==> config.mk <==
export PLATFORM = ihp-sg13g2
export DESIGN_NAME = vtgen
export DESIGN_NICKNAME = d
export VERILOG_FILES = /design/src/rtl/vtgen.sv
export SDC_FILE = /design/constraint.sdc
export NUM_CORES = 1
export LEC_CHECK = 0
export ABC_AREA = 1
export BUFFER_PORTS_ARGS = -buffer_cell sg13g2_buf_2
export CAP_MARGIN = 5
export CORE_AREA = 18 18 175 178
export CTS_BUF_LIST = sg13g2_buf_4 sg13g2_buf_8
export DETAILED_ROUTE_END_ITERATION = 16
export DIE_AREA = 0 0 193 196
export HOLD_SLACK_MARGIN = 0.08
export PLACE_DENSITY = 0.87
export REMOVE_ABC_BUFFERS = 1
export SYNTH_ARGS = -nofsm -noshare
export SYNTH_HDL_FRONTEND = slang
export SYNTH_SLANG_ARGS = --single-unit
==> constraint.sdc <==
create_clock -name PixelClk -period 3.3 [get_ports PixelClk]
set_input_delay 0.33 -clock PixelClk [delete_from_list [all_inputs] [get_ports PixelClk]]
set_output_delay 0.33 -clock PixelClk [all_outputs]
set_load 0.02 [all_outputs]
==> src/rtl/vtgen.sv <==
// vtgen: video timing and scan-address generator in the PixelClk domain.
// A fetch counter pair runs FETCHLEAD cycles ahead of a display counter pair.
// Display counters drive sync/blank/position. Fetch counters drive memory read
// requests, with integer pixel/line replication, a runtime line stride and a
// double-buffered frame base that swaps only at the fetch frame boundary.
//
// Handshake: FetchReq is a single-cycle request with no back-pressure. The
// arbiter must take it in the cycle it is presented. FetchAddr is meaningful
// only while FetchReq is high and is held at zero otherwise.
module vtgen #(
    parameter int XWIDTH      = 10,
    parameter int YWIDTH      = 10,
    parameter int AWIDTH      = 19,
    parameter int HACT        = 640,
    parameter int HFP         = 16,
    parameter int HSW         = 96,
    parameter int HBP         = 48,
    parameter int VACT        = 480,
    parameter int VFP         = 10,
    parameter int VSW         = 2,
    parameter int VBP         = 33,
    parameter bit HSPOL       = 1'b0,
    parameter bit VSPOL       = 1'b0,
    parameter int PIXPERFETCH = 2,
    parameter int XSCALE      = 1,
    parameter int YSCALE      = 1,
    parameter int FETCHLEAD   = 4,
    parameter int BASEINIT    = 0
) (
    input  logic              PixelClk,
    input  logic              ResetN,
    input  logic              VideoEn,
    input  logic [AWIDTH-1:0] LineStride,
    input  logic [AWIDTH-1:0] BaseAddrIn,
    input  logic              BaseLoad,
    output logic              BasePending,
    output logic [XWIDTH-1:0] PixelCnt,
    output logic [YWIDTH-1:0] LineCnt,
    output logic              HSync,
    output logic              VSync,
    output logic              Blank,
    output logic              FrameStart,
    output logic              FetchReq,
    output logic [AWIDTH-1:0] FetchAddr
);

    localparam int HTOTAL   = HACT + HFP + HSW + HBP;
    localparam int VTOTAL   = VACT + VFP + VSW + VBP;
    localparam int FETCHDIV = PIXPERFETCH * XSCALE;

    // Typed timing constants so every compare is width-matched.
    localparam logic [XWIDTH-1:0] HMAX      = XWIDTH'(HTOTAL - 1);
    localparam logic [XWIDTH-1:0] HACTV     = XWIDTH'(HACT);
    localparam logic [XWIDTH-1:0] HSSTART   = XWIDTH'(HACT + HFP);
    localparam logic [XWIDTH-1:0] HSEND     = XWIDTH'(HACT + HFP + HSW);
    localparam logic [XWIDTH-1:0] HDISPINIT = XWIDTH'(HTOTAL - FETCHLEAD);
    localparam logic [YWIDTH-1:0] VMAX      = YWIDTH'(VTOTAL - 1);
    localparam logic [YWIDTH-1:0] VACTV     = YWIDTH'(VACT);
    localparam logic [YWIDTH-1:0] VSSTART   = YWIDTH'(VACT + VFP);
    localparam logic [YWIDTH-1:0] VSEND     = YWIDTH'(VACT + VFP + VSW);
    localparam logic [YWIDTH-1:0] VDISPINIT = YWIDTH'(VTOTAL - 1);
    localparam logic [XWIDTH-1:0] DIVMAX    = XWIDTH'(FETCHDIV - 1);
    localparam logic [YWIDTH-1:0] YREPMAX   = YWIDTH'(YSCALE - 1);
    localparam logic [AWIDTH-1:0] BASERST   = AWIDTH'(BASEINIT);

    // Fetch and display counter pairs.
    logic [XWIDTH-1:0] fetchX;
    logic [YWIDTH-1:0] fetchY;
    logic [XWIDTH-1:0] dispX;
    logic [YWIDTH-1:0] dispY;

    // Divider-free address generation: subCnt counts replicated pixels
    // within one fetched byte, byteCnt counts bytes along the line, yRep
    // counts replicated source lines.
    logic [XWIDTH-1:0] subCnt;
    logic [XWIDTH-1:0] byteCnt;
    logic [YWIDTH-1:0] yRep;

    // Address bases and the double-buffer pending register.
    logic [AWIDTH-1:0] lineBase;
    logic [AWIDTH-1:0] frameBase;
    logic [AWIDTH-1:0] pendBase;
    logic              pendFlag;

    // Decoded conditions.
    logic              fetchXWrap;
    logic              fetchYWrap;
    logic              fetchFrameEnd;
    logic              dispXWrap;
    logic              dispYWrap;
    logic [AWIDTH-1:0] nextFrameBase;
    logic              fetchHit;
    logic [AWIDTH-1:0] fetchAddrNext;
    logic              dispActive;
    logic              hSyncActive;
    logic              vSyncActive;
    logic              frameOrigin;

    // Combinational decode of counter state into next-cycle outputs.
    always_comb begin
        fetchXWrap    = (fetchX == HMAX);
        fetchYWrap    = (fetchY == VMAX);
        fetchFrameEnd = fetchXWrap && fetchYWrap;
        dispXWrap     = (dispX == HMAX);
        dispYWrap     = (dispY == VMAX);
        // The base that the next fetch frame starts from.
        nextFrameBase = pendFlag ? pendBase : frameBase;
        fetchHit      = (fetchX < HACTV) && (fetchY < VACTV) && VideoEn
                        && (subCnt == '0);
        fetchAddrNext = lineBase + AWIDTH'(byteCnt);
        dispActive    = (dispX < HACTV) && (dispY < VACTV) && VideoEn;
        hSyncActive   = (dispX >= HSSTART) && (dispX < HSEND);
        vSyncActive   = (dispY >= VSSTART) && (dispY < VSEND);
        frameOrigin   = (dispX == '0) && (dispY == '0);
    end

    // Fetch position: raster scan that leads the display by FETCHLEAD.
    always_ff @(posedge PixelClk) begin
        if (!ResetN) begin
            fetchX <= '0;
            fetchY <= '0;
        end else if (fetchXWrap) begin
            fetchX <= '0;
            fetchY <= fetchYWrap ? '0 : fetchY + 1'b1;
        end else begin
            fetchX <= fetchX + 1'b1;
        end
    end

    // Display position: same raster, started FETCHLEAD cycles behind fetch.
    always_ff @(posedge PixelClk) begin
        if (!ResetN) begin
            dispX <= HDISPINIT;
            dispY <= VDISPINIT;
        end else if (dispXWrap) begin
            dispX <= '0;
            dispY <= dispYWrap ? '0 : dispY + 1'b1;
        end else begin
            dispX <= dispX + 1'b1;
        end
    end

    // Horizontal replication/byte counters, restarted every fetch line.
    always_ff @(posedge PixelClk) begin
        if (!ResetN || fetchXWrap) begin
            subCnt  <= '0;
            byteCnt <= '0;
        end else if (subCnt == DIVMAX) begin
            subCnt  <= '0;
            byteCnt <= byteCnt + 1'b1;
        end else begin
            subCnt <= subCnt + 1'b1;
        end
    end

    // Vertical replication counter, restarted every fetch frame.
    always_ff @(posedge PixelClk) begin
        if (!ResetN) begin
            yRep <= '0;
        end else if (fetchXWrap) begin
            if (fetchYWrap || (yRep == YREPMAX)) begin
                yRep <= '0;
            end else begin
                yRep <= yRep + 1'b1;
            end
        end
    end

    // Line base: reloaded from the (possibly swapped) frame base at the frame
    // boundary, stepped by LineStride after the last replica of a source line.
    always_ff @(posedge PixelClk) begin
        if (!ResetN) begin
            lineBase <= BASERST;
        end else if (fetchXWrap) begin
            if (fetchYWrap) begin
                lineBase <= nextFrameBase;
            end else if ((fetchY < VACTV) && (yRep == YREPMAX)) begin
                lineBase <= lineBase + LineStride;
            end
        end
    end

    // Double buffer: a load always wins the pending slot, and a swap at the
    // frame boundary consumes the value that was pending before that edge.
    always_ff @(posedge PixelClk) begin
        if (!ResetN) begin
            frameBase <= BASERST;
            pendBase  <= '0;
            pendFlag  <= 1'b0;
        end else begin
            if (fetchFrameEnd && pendFlag) begin
                frameBase <= pendBase;
            end
            if (BaseLoad) begin
                pendBase <= BaseAddrIn;
                pendFlag <= 1'b1;
            end else if (fetchFrameEnd) begin
                pendFlag <= 1'b0;
            end
        end
    end

    assign BasePending = pendFlag;

    // Registered outputs, all reflecting the previous cycle's counter state.
    always_ff @(posedge PixelClk) begin
        if (!ResetN) begin
            HSync      <= ~HSPOL;
            VSync      <= ~VSPOL;
            Blank      <= 1'b1;
            FrameStart <= 1'b0;
            FetchReq   <= 1'b0;
            FetchAddr  <= '0;
            PixelCnt   <= '0;
            LineCnt    <= '0;
        end else begin
            HSync      <= hSyncActive ? HSPOL : ~HSPOL;
            VSync      <= vSyncActive ? VSPOL : ~VSPOL;
            Blank      <= ~dispActive;
            FrameStart <= frameOrigin;
            FetchReq   <= fetchHit;
            FetchAddr  <= fetchHit ? fetchAddrNext : '0;
            PixelCnt   <= dispX;
            LineCnt    <= dispY;
        end
    end

endmodule

==> results of run 1 <==
==> final cells by class <==
cell class                      instances  area share (%)
Sequential cell                       172           44.34
Multi-Input combinational cell        701           31.98
Tie cell                              172           6.569
Clock buffer                           49           6.082
Timing Repair Buffer                  130           5.786
Inverter                              171           4.898
Clock inverter                         12          0.3437
==> metal layers <==
metal	share of wire (%)	track usage [%]	vias up
Metal2	56	26.41	3285
Metal1	-	-	4091
Metal5	0	0	-
Metal3	40	14.61	215
Metal4	3.6	0	0
==> stage by stage <==
stage	utilization, %	hold slack (ns)	setup slack (ns)	total power [mW]
after floorplan	-	0.2456	1.240	3.007
after global placement	71.57	0.2571	1.086	3.082
after detailed placement	71.57	0.2608	1.004	3.090
after CTS	76.49	0.1803	0.9933	4.797
after global routing	76.49	0.1753	0.6892	4.925
final	76.49	0.1998	0.9685	4.788
==> synthesized netlist by cell type, drive strengths merged <==
cell type / instances / area [um2]
and4: 1 / 14.52
nand2b: 19 / 172.4
nor2: 128 / 943.5
nand3: 37 / 335.7
a21o: 1 / 12.70
a221oi: 4 / 58.06
and2: 6 / 54.43
nand4: 7 / 76.20
tiehi: 1 / 7.258
nand2: 163 / 1205
xnor2: 15 / 217.7
xor2: 6 / 87.09
nand3b: 1 / 12.70
buf: 40 / 297.6
inv: 171 / 930.8
o21ai: 78 / 707.6
nor3: 68 / 616.9
or2: 4 / 36.29
a21oi: 123 / 1127
nor2b: 23 / 208.7
and3: 3 / 38.10
dfrbpq: 172 / 8426
nor4: 14 / 152.4
==> cell usage in the layout, fill, tap and decap left out, drive strengths merged <==
cell / instances
inv: 183
buf: 179
dfrbpq: 172
tiehi: 172
nand2: 163
nor2: 128
a21oi: 123
o21ai: 78
nor3: 68
nand3: 37
nor2b: 23
nand2b: 19
xnor2: 15
nor4: 14
nand4: 7
and2: 6
xor2: 6
or2: 4
a221oi: 4
and3: 3
and4: 1
nand3b: 1
a21o: 1
==> critical path, delay by kind of cell, from the launching register on <==
family                    cells  cell delay (ns)
DFF                           1             0.22
AOI/OAI and AO/OA             5             0.70
xor gates and xnor gates      1             0.14
and+or+nand+nor              13             1.18
==> power by group through the flow <==
stage | sequential [mW] | combinational [mW] | clock [mW]
floorplan | 2.91 | 0.0991 | 0
global placement | 2.90 | 0.181 | 0
detailed placement | 2.90 | 0.187 | 0
CTS | 2.88 | 0.189 | 1.73
global route | 2.88 | 0.219 | 1.82
finish | 2.88 | 0.193 | 1.72
==> logic make-up after synthesis <==
kind of cell	Yosys count	share of synthesized area [%]
other	1	0.04611
AND/OR/NAND/NOR	474	24.57
buffers and inverters	211	7.805
XOR/XNOR	21	1.937
AO/OA/AOI/OAI	206	12.11
flip-flops	172	53.54
==> worst max path at each step <==
stage | startpoint | to | depth (start not counted)
after floorplan | fetchX[0] | frameBase[17] | 14
after global placement | LineStride[0] | lineBase[17] | 23
after CTS | lineBase[1] | FetchAddr[18] | 19
after global routing | lineBase[0] | lineBase[17] | 22
final | lineBase[1] | FetchAddr[18] | 19
after detailed placement | LineStride[0] | lineBase[17] | 23
==> registers in the layout (all words and copies together), names as in the netlist, 10 cells and up <==
| name | flops |
|---|---|
| FetchAddr | 19 |
| frameBase | 19 |
| lineBase | 19 |
| pendBase | 19 |
| LineCnt | 10 |
| PixelCnt | 10 |
| byteCnt | 10 |
| dispX | 10 |
| dispY | 10 |
| fetchX | 10 |
| fetchY | 10 |
| subCnt | 10 |
| yRep | 10 |
==> reports/metrics.cfg, run 1 <==
[critical_path]
critPathLaunchType = register
r2r_start = lineBase[1]
worstPathArrival_ns = 2.52
r2r_setup_slack_ns = 0.97
r2r_cells = 19
rr_endpoint = FetchAddr[18]
cp-end-kind = register
critPathKind = reg2reg
slowest_stage = dfrbpq_1
cpPeakStageDelay_ns = 0.22
cp_data_required_time_ns = 3.49
crit_chain = xnor2_1, o21ai_1, a21oi_2, o21ai_1, o21ai_1, a21oi_2, nand2_2, nand3_1, nand3_1, nand3_1, nand2_2, nor2_2, nand2_2, nor2_2, nand3_1, nor2_2, nand3_1, nor2_1, nor2_2
path_common_cell = nand3_1
cp_max_fo = 5

[sta]
max_slew_margin_pct = 84.60
fin_worst_skew_ns = 0.007533
hold_viol = 0
worstMarginPinSlew_ns = 0.3862
rsz0062_at_grt = no
finalCritPeriodShare_pct = 70.65
min_period_ns = 2.331
finalSetupViolCount = 0
drv_fanout = 1
tns_ns = 0
fmax_mhz = 428.9
slew_viol_final = 0

[floorplanning]
die_h_um = 196
taps = 0
design.core.area_mm2 = 0.02484
fp.dieW_um = 193
ioPinCount = 87
rows = 42
initial_utilization_pct = 63.35
die-area_mm2 = 0.03783

[pwr]
p_int_mw = 4.018
power_switching_mw = 0.7695
pwr-share-clk_pct = 35.8
swShare_pct = 16.07
max-vdd-ir-drop_mv = 5.105
pwr-share-seq_pct = 60.1
p_leak_nw = 470.8
power_density_mw_per_mm2 = 252.0
combPwrFrac_pct = 4.0

[synthesis]
syn_avg_cell_area_um2 = 14.51
netlist_area_mm2 = 0.01574
synth-seq-area-share_pct = 53.54
synth_cells = 1085
yosys_warnings = 1
ys_seq_elements = 172
synth_cell_types = 27

[detailed_routing]
firstDrtPassIters = 4
metal3_length_um = 11040
drt_iter0_markers = 502
wl_metal2_um = 15380
wire_per_inst_um = 19.49
via_per_inst = 5.395
ant_nets = 0
drc = 0
via_count = 7591
wl_metal4_um = 992
routed_wl_um = 27420

[finish]
multi_input_area_mm2 = 0.006076
drive_gt1_share_pct = 10.45
seq_area_mm2 = 0.008426
synthToLayoutAreaGrowth_pct = 20.74
antenna_cells = 0
fin_nets = 1439
fin_cells = 1407
fin_area_mm2 = 0.01900
fill_cells = 1108

[global_route]
grt_use_total_pct = 9.971
grt_max_degree = 17
grt_pass1_wl_um = 45090
grt_pass1_vias = 7356
grt-ovfl-total = 0
antenna_found_initial = 0

[outcome]
violations = max-fanout violations
status = finished with violations

[clock_tree]
hold_buffers = 0
ctsRootBufferMaster = buf_8
clk_pin_slew_ns = 0.03
cts_buffers = 49
clk_latency_ns = 0.31
h-tree-depth = 5
postCtsSetupRepairBufs = 0
clockBufferDepth = 3
ctsResizeCount = 0
cts_tree = built
cts.sinks = 172

[placed_design]
place_congestion = 0.4669
place_area_mm2 = 0.01778
hpwl_um = 21040
dpl.cell_count = 1346
port_buffers = 86

[worst_hold_path]
holdPathEnd = pendBase[11]
hp-start = BaseAddrIn[11]
hold_path.class = in2reg
min_path_cells = 3

[run]
maxCapViolations = 0

(Power assumes the default switching activity.)
==> run 2, diff against run 1 <==
--- a/config.mk
+++ b/config.mk
@@ -8,12 +8,12 @@
 export ABC_AREA = 1
 export BUFFER_PORTS_ARGS = -buffer_cell sg13g2_buf_2
 export CAP_MARGIN = 5
-export CORE_AREA = 18 18 175 178
+export CORE_AREA = 18 18 190 193
 export CTS_BUF_LIST = sg13g2_buf_4 sg13g2_buf_8
 export DETAILED_ROUTE_END_ITERATION = 16
-export DIE_AREA = 0 0 193 196
+export DIE_AREA = 0 0 208 211
 export HOLD_SLACK_MARGIN = 0.08
-export PLACE_DENSITY = 0.87
+export PLACE_DENSITY = 0.77
 export REMOVE_ABC_BUFFERS = 1
 export SYNTH_ARGS = -nofsm -noshare
 export SYNTH_HDL_FRONTEND = slang
==> constraint.sdc (replaced) <==
create_clock -name PixelClk -period 1.9 [get_ports PixelClk]
set_input_delay 0.19 -clock PixelClk [delete_from_list [all_inputs] [get_ports PixelClk]]
set_output_delay 0.19 -clock PixelClk [all_outputs]
set_load 0.02 [all_outputs]
==> run 2 against run 1 <==
  * The flow finishes with violations (max-fanout violations, negative setup slack)
  * Via count rose by 7.1%
  * Power rose by 75%
  * Global-route usage fell by 0.48 points
  * Final cell count rose by 11%
  * Critical path depth rose by 4
  * Sequential power rose by 74%
  * Clock skew rose by 0.0049 ns
  * Sequential share of layout area fell by 3.5 points
  * Die area rose by 16%
  * Register-to-register slack got worse by 1.3 ns
  * Maximum frequency rose by 3.8%
  * Critical path type unchanged
  * Critical endpoint is now lineBase[12]
  * Largest power group unchanged
==> reports/metrics.cfg, run 2 (synthesized netlist as in run 1, its figures left out) <==
[floorplanning]
design.core.area_mm2 = 0.02980
rows = 46
initial_utilization_pct = 52.82
ioPinCount = 87
die_h_um = 211
fp.dieW_um = 208
die-area_mm2 = 0.04389
taps = 0

[clock_tree]
ctsRootBufferMaster = buf_8
clockBufferDepth = 3
clk_latency_ns = 0.31
cts_buffers = 49
cts_tree = built
cts.sinks = 172
h-tree-depth = 5
clk_pin_slew_ns = 0.03

[detailed_routing]
drt_iter0_markers = 406
metal3_length_um = 12020
via_per_inst = 5.184
via_count = 8129
wl_metal2_um = 16820
ant_nets = 0
firstDrtPassIters = 5
wire_per_inst_um = 19.25
wl_metal4_um = 1333
drc = 0
routed_wl_um = 30180

[finish]
drive_gt1_share_pct = 12.88
fin_nets = 1600
antenna_cells = 0
final_common_cell = inv_1
fill_cells = 1439
seq_area_mm2 = 0.008430
synthToLayoutAreaGrowth_pct = 31.16
layout_common_cells = 179 x inv_1, 172 x tiehi, 172 x buf_1
multi_input_area_mm2 = 0.006258
fin_cells = 1568

[pwr]
p_leak_nw = 690.2
max-vdd-ir-drop_mv = 4.468
p_total_mw = 8.361
power_switching_mw = 1.347
pwr-share-seq_pct = 59.8
p_int_mw = 7.014
pwr-share-clk_pct = 35.6
swShare_pct = 16.11
combPwrFrac_pct = 4.6
power_density_mw_per_mm2 = 405.1

[critical_path]
r2r_setup_slack_ns = -0.35
worstSetupStartpoint = lineBase[1]
r2r_start = lineBase[1]
cp_data_required_time_ns = 2.07
critPathLaunchType = register
r2r_cells = 23
critPathKind = reg2reg
cp-end-kind = register
rr_endpoint = lineBase[12]
cp_max_fo = 5
worstPathArrival_ns = 2.42

[sta]
worstMarginPinSlew_ns = 0.4031
finalSetupViolCount = 15
fin_ws_ns = -0.3471
fmax_mhz = 445.0
max_slew_margin_pct = 83.93
hold_viol = 0
rsz0062_at_grt = yes
finalCritPeriodShare_pct = 118.3
fin_worst_skew_ns = 0.01240
drv_fanout = 1
min_period_ns = 2.247
slew_viol_final = 0

[worst_hold_path]
min_path_cells = 3
hold_path.class = in2reg
holdPathEnd = pendBase[5]
hp-start = BaseAddrIn[5]

[global_route]
grt_pass1_vias = 8147
grt-ovfl-total = 0
grt_max_degree = 17
antenna_found_initial = 0
grt_use_total_pct = 9.494
grt_pass1_wl_um = 49510

[placed_design]
port_buffers = 86
hpwl_um = 21600
place_congestion = 0.4750
dpl.cell_count = 1407

[outcome]
status = finished with violations
violations = max-fanout violations, negative setup slack

[run]
maxCapViolations = 0

-- run 2: changes by cell type in the layout (fill, tap and decap cells not counted), sizes merged --
cell         delta
dlygate4sd3    +21
buf           +140
-- run 2: how the worst max path moves through the flow --
stage | endpoint | slack [ns] | cells past startpoint
floorplan | frameBase[17] | -0.16 | 14
global placement | lineBase[17] | -0.14 | 23
detailed placement | lineBase[17] | -0.25 | 23
CTS | lineBase[18] | -0.14 | 22
global route | FetchAddr[17] | -0.57 | 20
finish | lineBase[12] | -0.35 | 23
-- run 2: repair_timing --
action	CTS	global route
gates resized for setup	10	45
hold buffers	21	0
endpoints found under the setup margin	10	43
hold endpoints to repair	18	0
setup buffers	131	20
pin swaps	14	21
-- run 2: final cells by class --
type	count	area share, %
clock inverters	12	0.3164
flip-flops and latches	172	40.84
multi-input cells	701	30.32
inverters	171	4.562
repair buffers	291	12.32
tie cells	172	6.047
clock buffers	49	5.599
-- run 2: per-stage QoR --
step           TNS [ns]  utilization (%)  setup WS, ns  hold WS, ns  instance area [um2]
3_5_place_dp     -1.281            61.20       -0.2476       0.2676                18230
5_1_grt          -6.965            69.28       -0.5683      0.09676                20640
4_1_cts          -2.026            69.69       -0.1374      0.09114                20760
2_1_floorplan    -1.283                -       -0.1601       0.2456                16680
3_3_place_gp    -0.4450            61.20       -0.1422       0.2603                18230
6_report         -3.131            69.28       -0.3471       0.1139                20640
-- run 2: worst max-delay path: stages (launching register included) --
cell and delay, ns:
dfrbpq_2 0.23, nor2_2 0.05, o21ai_1 0.12, nand2_1 0.09, nand3_1 0.06, nand3_1 0.10
nand2_1 0.08, nand3_1 0.10, buf_1 0.09, nand2_2 0.04, nand3_1 0.09, nand2_1 0.08
nand3_1 0.10, nand2_1 0.08, nand3_1 0.14, buf_1 0.10, buf_1 0.06, buf_1 0.06
buf_1 0.07, buf_1 0.07, buf_1 0.06, nor2b_1 0.07, o21ai_1 0.08, a21oi_1 0.09
-- run 2: per-layer routing --
layer / share of wire, % / GRT usage (%) / vias to the layer above
Metal5: 0 / 0 / -
Metal2: 56 / 24.87 / 3484
Metal4: 4.4 / 0.4661 / 0
Metal3: 40 / 13.74 / 238
Metal1: - / - / 4407
-- run 2: power by group through the flow --
stage	Sequential (mW)	Combinational, mW	Clock (mW)
finish	5.00	0.385	2.97
global route	5.01	0.432	3.18
CTS	5.00	0.372	3.02
detailed placement	5.04	0.332	0
global placement	5.04	0.326	0
floorplan	5.05	0.172	0
==> run 3, diff against run 2 <==
--- a/config.mk
+++ b/config.mk
@@ -13,7 +13,7 @@
 export DETAILED_ROUTE_END_ITERATION = 16
 export DIE_AREA = 0 0 208 211
 export HOLD_SLACK_MARGIN = 0.08
-export PLACE_DENSITY = 0.77
+export PLACE_DENSITY = 0.79
 export REMOVE_ABC_BUFFERS = 1
 export SYNTH_ARGS = -nofsm -noshare
 export SYNTH_HDL_FRONTEND = slang
==> run 3 against run 2 <==
  * The run still ends with max-fanout violations, negative setup slack unresolved
  * Flip-flop and latch count unchanged
  * Setup slack better by 0.028 ns
  * First-iteration DRC count decreased by 0.25%
  * Hold slack lost 0.0070 ns
  * Sequential power barely moved
  * Clock skew is 0.0038 ns lower
  * Die area unchanged
  * Critical path depth fell by 2
  * Sequential share of layout area grew 0.57 points
  * Register-to-register slack improved by 0.03 ns
  * Routed wire length grew 1.5%
  * Critical path type unchanged
==> reports/metrics.cfg, run 3 (synthesized netlist as in run 1, its figures left out) <==
[sta]
hold_viol = 0
fin_ws_ns = -0.3189
slew_viol_final = 0
worstMarginPinSlew_ns = 0.3691
finalSetupViolCount = 12
finalCritPeriodShare_pct = 116.8
fin_worst_skew_ns = 0.008583
max_slew_margin_pct = 85.28
min_period_ns = 2.219
drv_fanout = 1
rsz0062_at_grt = yes
fmax_mhz = 450.7

[worst_hold_path]
hold_path.class = in2reg

[detailed_routing]
wire_per_inst_um = 19.92
drt_iter0_markers = 405
wl_metal2_um = 17370
via_per_inst = 5.230
wl_metal4_um = 1284
via_count = 8038
ant_nets = 0
firstDrtPassIters = 5
metal3_length_um = 11970
routed_wl_um = 30620
drc = 0
top_layer = Metal4

[clock_tree]
cts_tree = built
clk_pin_slew_ns = 0.03
cts.sinks = 172
clockBufferDepth = 3
cts_buffers = 49
h-tree-depth = 5
clk_latency_ns = 0.31
ctsRootBufferMaster = buf_8

[floorplanning]
die_h_um = 211
initial_utilization_pct = 52.82
fp.dieW_um = 208
design.core.area_mm2 = 0.02980
ioPinCount = 87
taps = 0
die-area_mm2 = 0.04389
rows = 46

[placed_design]
port_buffers = 86
hpwl_um = 22120
dpl.cell_count = 1408
place_congestion = 0.4764

[finish]
fin_nets = 1569
drive_gt1_share_pct = 13.14
final_common_cell = inv_1
synthToLayoutAreaGrowth_pct = 29.34
layout_common_cells = 180 x inv_1, 172 x tiehi, 170 x dfrbpq_1
fill_cells = 1460
antenna_cells = 0
fin_cells = 1537

[global_route]
antenna_found_initial = 0
grt_pass1_vias = 8249
grt_use_total_pct = 9.479
grt_max_degree = 17
grt_pass1_wl_um = 49710
grt-ovfl-total = 0

[critical_path]
cp_data_required_time_ns = 2.08
critPathLaunchType = register
cp_max_fo = 3
cp-end-kind = register
worstPathArrival_ns = 2.40
critPathKind = reg2reg

[outcome]
status = finished with violations
violations = max-fanout violations, negative setup slack

[pwr]
power_density_mw_per_mm2 = 410.7
p_total_mw = 8.361
max-vdd-ir-drop_mv = 5.118
p_leak_nw = 703.6

[run]
maxCapViolations = 0

run 3: cell count changes in the layout (fill, tap and decap cells not counted), sizes merged:
| cell | delta |
|---|---|
| buf | -26 |
| dlygate4sd3 | -5 |
run 3: path summary, 6_finish.rpt:
kind                 start            end  slack (ns)  cells past startpoint
max            lineBase[0]  FetchAddr[18]       -0.32                     21
min          BaseAddrIn[5]    pendBase[5]        0.11                      3
max reg2reg    lineBase[0]  FetchAddr[18]       -0.32                     21
min reg2reg      fetchX[0]      fetchX[0]        0.27                      1
run 3: layout make-up:
cell class	count	area, um2	area share [%]
timing repair buffer	260	2264	11.12
clock inverter	12	65.32	0.3209
inverter	171	947.1	4.653
clock buffer	49	1156	5.678
tie	172	1248	6.132
multi-input combinational	701	6245	30.68
sequential	172	8430	41.41
run 3: power by group:
group	switching [mW]	internal (mW)
clock	1.08	1.91
sequential	0.0354	4.97
combinational	0.241	0.134
run 3: critical path, cell delays in order, from the launching register on:
cell      delay [ns]
dfrbpq_2        0.20
buf_8           0.08
nand2_2         0.05
o21ai_1         0.16
a21oi_2         0.10
o21ai_1         0.12
o21ai_1         0.11
buf_1           0.09
a21oi_2         0.08
nand2_2         0.06
nand3_1         0.05
nand3_1         0.09
nand3_1         0.08
nand2_2         0.06
nor2_2          0.07
nand2_2         0.06
nor2_2          0.06
nand3_1         0.12
nor2_2          0.09
nand3_1         0.18
nor2_1          0.14
nor2_2          0.06
run 3: layer usage:
layer	vias up	track usage, %
Metal1	4335	-
Metal2	3498	24.76
Metal3	205	13.68
Metal4	0	0.5851
Metal5	-	0
run 3: through the flow:
| stage | utilization (%) | hold slack [ns] | area [um2] | worst slack [ns] | TNS [ns] |
|---|---|---|---|---|---|
| floorplan | - | 0.2456 | 16680 | -0.1601 | -1.283 |
| global placement | 61.20 | 0.2571 | 18230 | -0.07034 | -0.2492 |
| detailed placement | 61.20 | 0.2695 | 18230 | -0.1667 | -0.8885 |
| CTS | 68.28 | 0.08208 | 20340 | -0.1129 | -1.137 |
| global route | 68.32 | 0.07987 | 20360 | -0.4716 | -5.189 |
| finish | 68.32 | 0.1069 | 20360 | -0.3189 | -2.432 |
run 3: repair_timing:
| action | CTS | global route |
|---|---|---|
| pin swaps | 4 | 24 |
| hold endpoints to repair | 14 | 2 |
| setup endpoints to repair | 9 | 45 |
| setup buffers | 86 | 12 |
| gates resized for setup | 11 | 44 |
| hold buffers | 14 | 2 |
